**src/rtl/unified_mem_pkg.sv**
```systemverilog
// rtl/unified_mem_pkg.sv - shared constants and port-to-bank mapping for unified_mem
package unified_mem_pkg;

   localparam int BYTE_W = 8;
   localparam int NBANKS = 3;
   localparam int NPORTS = 6;

   // Ports p and p+NBANKS share a bank; the lower one is side A, the upper side B.
   function automatic int port_to_bank(input int p);
      return p % NBANKS;
   endfunction

   function automatic int port_to_side(input int p);
      return p / NBANKS;
   endfunction

endpackage

```
**src/rtl/unified_mem_bank.sv**
```systemverilog
// rtl/unified_mem_bank.sv - one RAMSIZE x 8 dual-port bank, async clear, combinational reads
module unified_mem_bank
   import unified_mem_pkg::*;
#(
   parameter int WIDTH   = 16,
   parameter int RAMSIZE = 16
) (
   input  logic              clk,
   input  logic              rst_n,
   input  logic              we_a,
   input  logic [WIDTH-1:0]  addr_a,
   input  logic [BYTE_W-1:0] wd_a,
   output logic [BYTE_W-1:0] rd_a,
   input  logic              we_b,
   input  logic [WIDTH-1:0]  addr_b,
   input  logic [BYTE_W-1:0] wd_b,
   output logic [BYTE_W-1:0] rd_b
);

   localparam int             AW    = (RAMSIZE > 1) ? $clog2(RAMSIZE) : 1;
   localparam logic [WIDTH-1:0] DEPTH = WIDTH'(RAMSIZE);

   logic [BYTE_W-1:0] mem_q [RAMSIZE];
   logic [BYTE_W-1:0] mem_d [RAMSIZE];

   logic          hit_a;
   logic          hit_b;
   logic [AW-1:0] idx_a;
   logic [AW-1:0] idx_b;

   // Full-width unsigned compare, so rebased underflow addresses fall out of range.
   assign hit_a = (addr_a < DEPTH);
   assign hit_b = (addr_b < DEPTH);
   assign idx_a = addr_a[AW-1:0];
   assign idx_b = addr_b[AW-1:0];

   always_comb begin
      mem_d = mem_q;
      if (we_a && hit_a) begin
         mem_d[idx_a] = wd_a;
      end
      // Applied after A so that B wins a same-address collision.
      if (we_b && hit_b) begin
         mem_d[idx_b] = wd_b;
      end
   end

   always_ff @(posedge clk or negedge rst_n) begin
      if (!rst_n) begin
         for (int i = 0; i < RAMSIZE; i++) begin
            mem_q[i] <= '0;
         end
      end else begin
         mem_q <= mem_d;
      end
   end

   assign rd_a = hit_a ? mem_q[idx_a] : '0;
   assign rd_b = hit_b ? mem_q[idx_b] : '0;

endmodule

```
**src/rtl/unified_mem.sv**
```systemverilog
// rtl/unified_mem.sv - three-bank six-port byte memory for fetch (ports 0..2) and data (ports 3..5)
module unified_mem
   import unified_mem_pkg::*;
#(
   parameter int WIDTH   = 16,
   parameter int RAMSIZE = 16
) (
   input  logic                     clk,
   input  logic                     rst_n,
   input  logic [NPORTS-1:0]        we,
   input  logic [WIDTH*NPORTS-1:0]  a,
   input  logic [WIDTH*NPORTS-1:0]  wd,
   output logic [BYTE_W*NPORTS-1:0] rd
);

   logic              bank_we   [NBANKS][2];
   logic [WIDTH-1:0]  bank_addr [NBANKS][2];
   logic [BYTE_W-1:0] bank_wd   [NBANKS][2];
   logic [BYTE_W-1:0] bank_rd   [NBANKS][2];

   // Only the low byte of each write-data field is stored.
   logic [NPORTS-1:0] unused_wd_hi;

   for (genvar p = 0; p < NPORTS; p++) begin : g_port
      localparam int B = port_to_bank(p);
      localparam int S = port_to_side(p);

      assign bank_we[B][S]   = we[p];
      assign bank_addr[B][S] = a[WIDTH*p +: WIDTH];
      assign bank_wd[B][S]   = wd[WIDTH*p +: BYTE_W];
      assign rd[BYTE_W*p +: BYTE_W] = bank_rd[B][S];
      assign unused_wd_hi[p] = ^wd[WIDTH*p+BYTE_W +: WIDTH-BYTE_W];
   end

   for (genvar k = 0; k < NBANKS; k++) begin : g_bank
      unified_mem_bank #(
         .WIDTH   (WIDTH),
         .RAMSIZE (RAMSIZE)
      ) u_bank (
         .clk    (clk),
         .rst_n  (rst_n),
         .we_a   (bank_we[k][0]),
         .addr_a (bank_addr[k][0]),
         .wd_a   (bank_wd[k][0]),
         .rd_a   (bank_rd[k][0]),
         .we_b   (bank_we[k][1]),
         .addr_b (bank_addr[k][1]),
         .wd_b   (bank_wd[k][1]),
         .rd_b   (bank_rd[k][1])
      );
   end

endmodule

```
**config.mk**
```make
export PLATFORM = ihp-sg13g2
export DESIGN_NAME = unified_mem
export DESIGN_NICKNAME = d
export VERILOG_FILES = /design/src/rtl/unified_mem_pkg.sv /design/src/rtl/unified_mem_bank.sv /design/src/rtl/unified_mem.sv
export SDC_FILE = /design/constraint.sdc
export NUM_CORES = 1
export LEC_CHECK = 0
export BUFFER_PORTS_ARGS = -buffer_cell sg13g2_buf_1
export CAP_MARGIN = 20
export CORE_MARGIN = 20
export CORE_UTILIZATION = 39
export DETAILED_ROUTE_END_ITERATION = 10
export SYNTH_ARGS = -nofsm -noshare
export SYNTH_HDL_FRONTEND = slang
export SYNTH_SLANG_ARGS = --single-unit
```
**constraint.sdc**
```tcl
create_clock -name clk -period 1.2 [get_ports clk]
set_input_delay 0.12 -clock clk [delete_from_list [all_inputs] [get_ports clk]]
set_output_delay 0.12 -clock clk [all_outputs]
set_load 0.05 [all_outputs]
```
==> flow_summary_export.csv, run 1 <==
group,metric,value,unit
drt,num_vias,23600,
timing,final_hold_viol_count,0,
setup_path,critical_path_required,1080,ps
placement,gp_congestion,0.584,
outcome,violations,"setup timing",
synth,synth.yosys.warnings,1,
synth,yosysTopAreaCell,"dfrbpq_1",
drt,ant_nets,0,
timing,hold_ws,84.2,ps
clocking,clkSinkCount,384,
timing,unrepaired_setup_endpoints_after_global_routing,"true",
finish,areaGrowthSynthToFinish,22.5,%
clocking,cts_inserted_buffers,57,
drt,avgViaCountPerCell,8.17,
drt,final_routed_wirelength_across_all_metal_layers,128000,um
finish,layout_top_registers,"g_bank.u_bank.mem_q (384)",
floorplan,die_width,383,um
grt,number_of_antenna_violations_at_the_first_check_in_global_routing,0,
floorplan,tapcell.inserted,0,
floorplan,design.portCount,248,
setup_path,timing_worst_setup_path_type,"flip-flop to output pin",
grt,grt_first_pass_wirelength,188000,um
grt,via_count_of_the_first_global_routing_pass,23300,
clocking,ctsLongestPathBuffers,3,
timing,final.setup_skew,0,ps
grt,grt_start_max_net_pins,9,
power_and_ir_drop,p_per_area,546,nW/um2
grt,global_route.overflow_total,0,
finish,regMostFlops,"g_bank.u_bank.mem_q",
synth,syn_inst,2362,
clocking,cts-root-buf,"buf_16",
setup_path,critical_path.max_fanout,3,
outcome,run_status,"complete, but fails checks",
min_path,hold_path.class,"input pin to flip-flop",
timing,finalCritPeriodShare,1.06,
floorplan,starting_density_of_the_core,0.398,
synth,ys_seq_elements,384,
placement,place.port_buffers,199,
power_and_ir_drop,power.leakage,4150,nW
finish,regArea,19100,um2
timing,fanout_violations,0,
drt,wl_per_cell,44.5,um
power_and_ir_drop,peakVddDrop,19.7,mV
finish,antenna-diode-count,0,
clocking,cts_tree,"done",
floorplan,die_h,383,um
synth,mappedNetlistNets,2562,
synth,syn-mean-instance-area,19.4,um2
finish,postLayoutCoreUtil,0.487,
drt,detailedRoute.firstPassIterationCount,5,
timing,final_critical_path_setup_slack,-77.3,ps
finish,filler_cell_count,6336,
synth,synth.cell_area,45800,um2
setup_path,critPathCaptureType,"output pin",
clocking,clock_latency_reported_for_the_late_side_of_the_worst_skew_pair,290,ps
timing,tightestPinTransition,293,ps
finish,num-nets-final,3086,
floorplan,std_cell_rows,89,
synth,top_area_cell_type_share_of_the_netlist_area,0.411,
setup_path,crit_arrival,1160,ps
clocking,clock_tree.htree_level_count,3,
clocking,worst_setup_hold_path_clk_slew,20,ps
synth,leading_post_synthesis_cells_by_cell_area,"dfrbpq_1 (41%), mux4_1 (16%), a221oi_1 (10%)",
timing,maxSlewViolCount,0,
drt,initial_detailed_routing_violation_count,1981,
timing,final_critical_period,1280,ps
finish,multi_input_area,22700,um2
timing,slew_headroom,0.883,
timing,fmax,783,MHz
drt,detail_route.drc_violations,0,
floorplan,die_area,146000,um2
floorplan,design.core.area,115000,um2
grt,grt.total_usage,0.110,
timing,setup_violations,21,
flow_run,max-cap-violations,0,
setup_path,worstSetupStartpointType,"flip-flop",
finish,largest_register_ffs,384,
finish,post_route_cells_drive_above_1_share,0.261,
synth,post_synth_num_cell_types,31,
placement,detailedPlacementHpwl,101000,um
setup_path,reg2reg_slack,540,ps
synth,synth_seq_area_share,0.411,
==> synthesized netlist by cell type, drive strengths merged <==
master and number:
nor3 10, and4 3, dfrbpq 384, mux4 192
nor2 48, or3 2, and2 165, nand2 29
nor4 31, inv 33, nand2b 11, or4 11
buf 460, mux2 128, or2 3, a22oi 96
a221oi 320, nand3 32, nand3b 6, a21oi 368
nand4 11, nor2b 19
==> worst paths after layout <==
path	start	to	depth (start not counted)
setup reg to reg	g_bank[1].u_bank.mem_q[9]	g_bank[1].u_bank.mem_q[9]	4
min in group asynchronous	rst_n	g_bank[0].u_bank.mem_q[73]	2
setup / recovery	g_bank[2].u_bank.mem_q[103]	rd[23]	4
hold / removal	wd[71]	g_bank[1].u_bank.mem_q[7]	3
hold reg to reg	g_bank[1].u_bank.mem_q[4]	g_bank[1].u_bank.mem_q[4]	2
max in group asynchronous	rst_n	g_bank[0].u_bank.mem_q[60]	5
==> area by class of cell <==
| type | count | area share |
|---|---|---|
| inverters | 33 | 0.00320 |
| repair buffers | 925 | 0.206 |
| multi-input cells | 1485 | 0.405 |
| clock buffers | 57 | 0.0461 |
| flip-flops and latches | 384 | 0.340 |
==> power breakdown <==
part / switching [mW] / internal (mW)
Combinational: 1.13 / 1.22
Clock: 3.98 / 6.91
Sequential: 0.00671 / 17.4
Total: 5.12 / 25.5
==> placed cells by master, fill, tap and decap left out, types with 13 or more instances in the layout <==
master and count:
buf_1 458, a221oi_1 320, a21oi_1 320, dfrbpq_1 234
buf_8 196, mux4_1 192, and2_1 165, buf_2 162
dfrbpq_2 150, mux2_1 128, a22oi_1 96, buf_4 90
buf_16 75, a21oi_2 48, nor2_1 46, inv_1 33
nand3_1 32, nand2_1 27, nor2b_1 19, nor4_2 18
nor4_1 13
==> stage by stage <==
stage / setup TNS (ps) / total power [mW] / instance area (um2) / std cells / setup slack (ps)
floorplan: -837 / 18.8 / 46100 / 2362 / -47.0
global placement: -52440 / 19.7 / 52700 / 2775 / -259
detailed placement: -60820 / 19.8 / 52700 / 2776 / -261
CTS: -2100 / 30.6 / 55800 / 2869 / -110
global route: -3700 / 31.2 / 56100 / 2884 / -138
finish: -631 / 30.6 / 56100 / 2884 / -77.3
==> metal layers <==
metal / wire, um / track usage
Metal5: 278 / 0.000185
Metal4: 8830 / 0.00696
Metal3: 56800 / 0.174
Metal2: 62500 / 0.267
==> critical path, cell delays in order, from the launching register on <==
cell and delay [ps]:
dfrbpq_2 200, mux4_1 200, a22oi_1 210, a21oi_2 140, buf_8 120
==> cells by family (layout without fill, tap and decap cells) <==
kind of cell / after synthesis / after routing / synth area share
buf+inv: 493 / 1015 / 0.101
compound gates: 784 / 784 / 0.197
mux: 320 / 320 / 0.211
simple gates: 381 / 381 / 0.0807
flops: 384 / 384 / 0.411
==> what timing repair did <==
item	4_1_cts	5_1_grt
pin swaps	80	49
hold endpoints to repair	2	0
hold buffers	1	0
endpoints found under the setup margin	48	61
setup buffers	37	15
resized for setup	129	50
(Power assumes the default switching activity.)
==> run 2, diff against run 1 <==
--- a/config.mk
+++ b/config.mk
@@ -7,9 +7,12 @@
 export LEC_CHECK = 0
 export BUFFER_PORTS_ARGS = -buffer_cell sg13g2_buf_1
 export CAP_MARGIN = 20
+export CELL_PAD_IN_SITES_DETAIL_PLACEMENT = 1
+export CELL_PAD_IN_SITES_GLOBAL_PLACEMENT = 2
 export CORE_MARGIN = 20
 export CORE_UTILIZATION = 39
 export DETAILED_ROUTE_END_ITERATION = 10
+export PLACE_DENSITY_LB_ADDON = 0.1
 export SYNTH_ARGS = -nofsm -noshare
 export SYNTH_HDL_FRONTEND = slang
 export SYNTH_SLANG_ARGS = --single-unit
==> flow_summary_export.csv, run 2 (synthesized netlist as in run 1, its figures left out) <==
group,metric,value,unit
drt,detail_route.drc_violations,0,
setup_path,worstRegToRegCells,5,
timing,finalCritPeriodShare,1.10,
timing,fanout_violations,0,
timing,final_critical_period,1320,ps
finish,num-nets-final,3105,
setup_path,reg2reg_slack,480,ps
clocking,ctsLongestPathBuffers,3,
outcome,violations,"setup timing",
clocking,worst_setup_hold_path_clk_slew,30,ps
clocking,clock_latency_reported_for_the_late_side_of_the_worst_skew_pair,290,ps
timing,fin_setup_tns,-2130,ps
floorplan,die_area,146000,um2
drt,detailedRoute.firstPassIterationCount,5,
finish,antenna-diode-count,0,
timing,slew_headroom,0.891,
placement,gp_congestion,0.526,
power_and_ir_drop,peakVddDrop,9.02,mV
timing,final.setup_skew,0,ps
timing,final_hold_viol_count,0,
clocking,cts-root-buf,"buf_16",
finish,post_route_cells_drive_above_1_share,0.281,
drt,final_routed_wirelength_across_all_metal_layers,142000,um
grt,number_of_antenna_violations_at_the_first_check_in_global_routing,0,
finish,final_common_cell,"buf_1",
grt,grt_start_max_net_pins,9,
setup_path,crit-reg2reg-launch,"g_bank[0].u_bank.mem_q[98]",
timing,maxSlewViolCount,0,
floorplan,tapcell.inserted,0,
finish,largest_register_ffs,384,
setup_path,critical_path.max_fanout,8,
setup_path,critPathCaptureType,"output pin",
timing,fmax,759,MHz
finish,top_library_cells_by_usage_in_the_layout_fill_and_taps_aside,"buf_1 (439), a221oi_1 (320), a21oi_1 (320), buf_8 (222), dfrbpq_1 (212)",
setup_path,r2r-end,"g_bank[0].u_bank.mem_q[98]",
grt,grt.total_usage,0.123,
floorplan,std_cell_rows,89,
setup_path,timing_worst_setup_path_type,"input pin to output pin",
power_and_ir_drop,report.power.total,30.8,mW
clocking,cts_inserted_buffers,57,
setup_path,critical_path_required,1080,ps
finish,postLayoutCoreUtil,0.494,
drt,initial_detailed_routing_violation_count,1420,
grt,global_route.overflow_total,0,
grt,via_count_of_the_first_global_routing_pass,23700,
timing,unrepaired_setup_endpoints_after_global_routing,"true",
drt,avgViaCountPerCell,7.74,
clocking,clkSinkCount,384,
flow_run,max-cap-violations,0,
floorplan,starting_density_of_the_core,0.398,
power_and_ir_drop,p_per_area,540,nW/um2
placement,detailedPlacementHpwl,113000,um
drt,ant_nets,0,
floorplan,die_width,383,um
min_path,timing.hold.worst_path_depth,3,
outcome,run_status,"complete, but fails checks",
power_and_ir_drop,power.leakage,3870,nW
min_path,hold_path.class,"input pin to flip-flop",
drt,num_vias,22500,
min_path,whs_endpoint,"g_bank[1].u_bank.mem_q[8]",
clocking,cts_tree,"done",
drt,wl_per_cell,48.8,um
placement,pre_cts_slack,-277,ps
clocking,clock_tree.htree_level_count,3,
placement,place.port_buffers,199,
floorplan,design.core.area,115000,um2
finish,layout_top_registers,"g_bank.u_bank.mem_q (384)",
setup_path,worstSetupStartpointType,"input pin",
timing,tightestPinTransition,274,ps
setup_path,crit_arrival,1200,ps
timing,setup_violations,40,
finish,areaGrowthSynthToFinish,24.3,%
min_path,worst_hold_startpoint,"wd[64]",
floorplan,design.portCount,248,
timing,final_critical_path_setup_slack,-117,ps
floorplan,die_h,383,um
finish,regMostFlops,"g_bank.u_bank.mem_q",
grt,grt_first_pass_wirelength,204000,um
==> run 2: how the worst max path moves through the flow <==
stage / end / cells past startpoint / slack (ps) / from
final: rd[40] / 8 / -120 / a[80]
after global routing: rd[42] / 5 / -250 / g_bank[2].u_bank.mem_q[10]
after CTS: rd[42] / 5 / -190 / g_bank[2].u_bank.mem_q[2]
after detailed placement: g_bank[1].u_bank.mem_q[71] / 8 / -280 / a[24]
after global placement: g_bank[1].u_bank.mem_q[87] / 8 / -260 / a[24]
after floorplan: g_bank[2].u_bank.mem_q[16] / 8 / -50 / a[45]
==> run 2: worst max-delay path, cell delays in order <==
cell and delay (ps):
buf_1 120, buf_4 150, buf_8 100, buf_1 130
mux4_1 260, a22oi_1 120, a21oi_2 90, buf_8 100
==> run 2: final cells by class <==
class,instances,area [um2]
inverter,33,180
timing repair buffer,944,12300
fill,7158,58200
sequential,384,19100
multi-input combinational,1485,22700
clock buffer,57,2590
==> run 2: through the flow <==
step,instances,cell area (um2),hold slack [ps]
after floorplan,2362,46100,217
after global placement,2780,53400,344
after detailed placement,2780,53400,352
after CTS,2885,56600,14.1
after global routing,2903,56900,19.0
final,2903,56900,88.3
==> run 2: timing repair <==
item	in CTS	in global routing
setup buffers	48	18
resized for setup	150	59
pin swaps	92	44
endpoints found under the setup margin	48	74
hold buffers	0	0
==> run 2: layer usage <==
metal / global-route usage / vias to the layer above / wire length [um] / share of wire
Metal4: 0.00303 / 8 / 4510 / 0.032
Metal3: 0.202 / 622 / 65000 / 0.46
Metal2: 0.293 / 11100 / 71900 / 0.51
Metal1: - / 10800 / - / -
Metal5: 0.000277 / - / 127 / 0.00090
==> run 2: power by group <==
group	total, mW	internal (mW)	switching (mW)
clock	10.9	6.91	3.99
sequential	17.4	17.4	0.00667
combinational	2.47	1.29	1.19
==> run 3, diff against run 2 <==
--- a/config.mk
+++ b/config.mk
@@ -5,14 +5,15 @@
 export SDC_FILE = /design/constraint.sdc
 export NUM_CORES = 1
 export LEC_CHECK = 0
+export ABC_AREA = 0
 export BUFFER_PORTS_ARGS = -buffer_cell sg13g2_buf_1
 export CAP_MARGIN = 20
 export CELL_PAD_IN_SITES_DETAIL_PLACEMENT = 1
-export CELL_PAD_IN_SITES_GLOBAL_PLACEMENT = 2
+export CELL_PAD_IN_SITES_GLOBAL_PLACEMENT = 1
 export CORE_MARGIN = 20
 export CORE_UTILIZATION = 39
 export DETAILED_ROUTE_END_ITERATION = 10
-export PLACE_DENSITY_LB_ADDON = 0.1
+export PLACE_DENSITY = 0.8
 export SYNTH_ARGS = -nofsm -noshare
 export SYNTH_HDL_FRONTEND = slang
 export SYNTH_SLANG_ARGS = --single-unit
==> flow_summary_export.csv, run 3 (synthesized netlist as in run 1, its figures left out) <==
group,metric,value,unit
setup_path,crit-reg2reg-launch,"g_bank[0].u_bank.mem_q[16]",
timing,final.setup_skew,0,ps
min_path,hold_path.class,"input pin to flip-flop",
setup_path,max_stage_delay,210,ps
drt,detail_route.drc_violations,0,
placement,detailedPlacementHpwl,109000,um
min_path,worst_hold_startpoint,"wd[65]",
timing,fin_setup_tns,-1860,ps
setup_path,critical_path_cell_by_cell,"mux4_1 -> a22oi_1 -> a21oi_2 -> buf_8",
power_and_ir_drop,report.power.total,30.7,mW
floorplan,starting_density_of_the_core,0.398,
grt,grt_start_max_net_pins,9,
timing,final_critical_period,1280,ps
power_and_ir_drop,power.leakage,3860,nW
power_and_ir_drop,pwr-share-clk,0.355,
drt,num_vias,25000,
min_path,whs_endpoint,"g_bank[1].u_bank.mem_q[41]",
finish,multi_input_area,22800,um2
drt,initial_detailed_routing_violation_count,2209,
timing,fmax,781,MHz
setup_path,crit_arrival,1160,ps
grt,global_route.overflow_total,0,
finish,areaGrowthSynthToFinish,23.4,%
setup_path,critical_path_required,1080,ps
grt,via_count_of_the_first_global_routing_pass,24100,
power_and_ir_drop,power.internal,25.5,mW
power_and_ir_drop,p_per_area,544,nW/um2
placement,dp_cells,2760,
setup_path,timing_worst_setup_path_type,"flip-flop to output pin",
outcome,run_status,"complete, but fails checks",
finish,largest_register_ffs,384,
drt,detailedRoute.firstPassIterationCount,5,
timing,maxSlewViolCount,0,
setup_path,critPathCaptureType,"output pin",
setup_path,path_delay_family,"compound AO/OA/AOI/OAI gates",
clocking,ctsLongestPathBuffers,3,
min_path,timing.hold.worst_path_depth,3,
clocking,cts-root-buf,"buf_16",
setup_path,r2r-end,"g_bank[0].u_bank.mem_q[16]",
power_and_ir_drop,sw_power,5.19,mW
power_and_ir_drop,power.switching_fraction,0.169,
setup_path,number_of_buffer_and_inverter_instances_along_the_worst_setup_path,1,
clocking,cts_tree,"done",
finish,post_route_cells_drive_above_1_share,0.276,
flow_run,max-cap-violations,0,
placement,gp_congestion,0.590,
clocking,clkSinkCount,384,
placement,pre_cts_slack,-300,ps
drt,final_routed_wirelength_across_all_metal_layers,146000,um
floorplan,tapcell.inserted,0,
finish,final_area,56500,um2
setup_path,worstSetupStartpointType,"flip-flop",
placement,place.port_buffers,199,
drt,ant_nets,0,
timing,hold_ws,78.1,ps
floorplan,die_h,383,um
power_and_ir_drop,pwr-share-seq,0.566,
timing,fanout_violations,0,
setup_path,critical_path.max_fanout,3,
finish,regArea,19100,um2
floorplan,design.portCount,248,
timing,final_critical_path_setup_slack,-81.1,ps
finish,regMostFlops,"g_bank.u_bank.mem_q",
floorplan,die_area,146000,um2
floorplan,die_width,383,um
timing,final_hold_viol_count,0,
setup_path,worstRegToRegCells,4,
timing,setup_violations,78,
finish,post_layout_nonfiller_instances,2902,
grt,grt_first_pass_wirelength,210000,um
grt,grt.total_usage,0.124,
finish,num-nets-final,3104,
power_and_ir_drop,peakVddDrop,12.1,mV
finish,top_library_cells_by_usage_in_the_layout_fill_and_taps_aside,"buf_1 (463), a221oi_1 (320), a21oi_1 (320), dfrbpq_1 (206), buf_8 (198)",
floorplan,design.core.area,115000,um2
timing,tightestPinTransition,321,ps
finish,antenna-diode-count,0,
placement,dpl_cell_area,52600,um2
clocking,clock_latency_reported_for_the_late_side_of_the_worst_skew_pair,290,ps
setup_path,critical-path-slowest-cell,"mux4_1",
timing,unrepaired_setup_endpoints_after_global_routing,"true",
power_and_ir_drop,power_frac_comb,0.079,
finish,postLayoutCoreUtil,0.491,
timing,slew_headroom,0.872,
outcome,violations,"setup timing",
clocking,worst_setup_hold_path_clk_slew,30,ps
timing,finalCritPeriodShare,1.07,
floorplan,std_cell_rows,89,
drt,wl_per_cell,50.5,um
setup_path,reg2reg_slack,450,ps
finish,final_common_cell,"buf_1",
finish,filler_cell_count,7167,
grt,number_of_antenna_violations_at_the_first_check_in_global_routing,0,
clocking,cts_inserted_buffers,57,
finish,layout_top_registers,"g_bank.u_bank.mem_q (384)",
drt,avgViaCountPerCell,8.63,
clocking,clock_tree.htree_level_count,3,
clocking,cts_hold_fix_bufs,0,
[run 3: cell count changes in the layout (fill, tap and decap cells not counted), sizes merged]
cell and change:
buf -1
[run 3: worst max-delay path by stage]
stage / startpoint / end / slack, ps / cells after the start
6_report: g_bank[2].u_bank.mem_q[32] / rd[40] / -80 / 4
5_1_grt: g_bank[2].u_bank.mem_q[40] / rd[40] / -150 / 4
2_1_floorplan: a[45] / g_bank[2].u_bank.mem_q[16] / -50 / 8
4_1_cts: g_bank[2].u_bank.mem_q[40] / rd[40] / -110 / 4
3_3_place_gp: a[36] / g_bank[2].u_bank.mem_q[39] / -230 / 8
3_5_place_dp: a[81] / rd[43] / -300 / 8
[run 3: power groups by stage]
stage                     Sequential [mW]  Combinational [mW]  Clock [mW]
after floorplan                      17.5                1.33           0
final                                17.4                2.42        10.9
after global routing                 17.4                2.52        11.3
after CTS                            17.4                2.35        10.8
after detailed placement             17.5                2.31           0
after global placement               17.5                2.24           0
[run 3: worst register-to-register path: stages (launching register included)]
cell      delay (ps)
dfrbpq_2         200
buf_2            100
buf_1            100
mux2_1           120
mux2_1           110
[run 3: per-layer routing]
metal	GRT usage	wire length [um]
Metal2	0.321	73400
Metal3	0.180	59600
Metal4	0.0105	12900
Metal5	0.000369	407
[run 3: timing repair]
item                                   4_1_cts  5_1_grt
endpoints found under the hold margin        0        0
setup endpoints to repair                   50      158
setup buffers                               59       27
pin swaps                                   96       72
gates resized for setup                    169       75
[run 3: cell type report]
cell class	instances	area share
Clock buffer	57	0.0458
Inverter	33	0.00318
Multi-Input combinational cell	1485	0.403
Sequential cell	384	0.339
Timing Repair Buffer	943	0.210
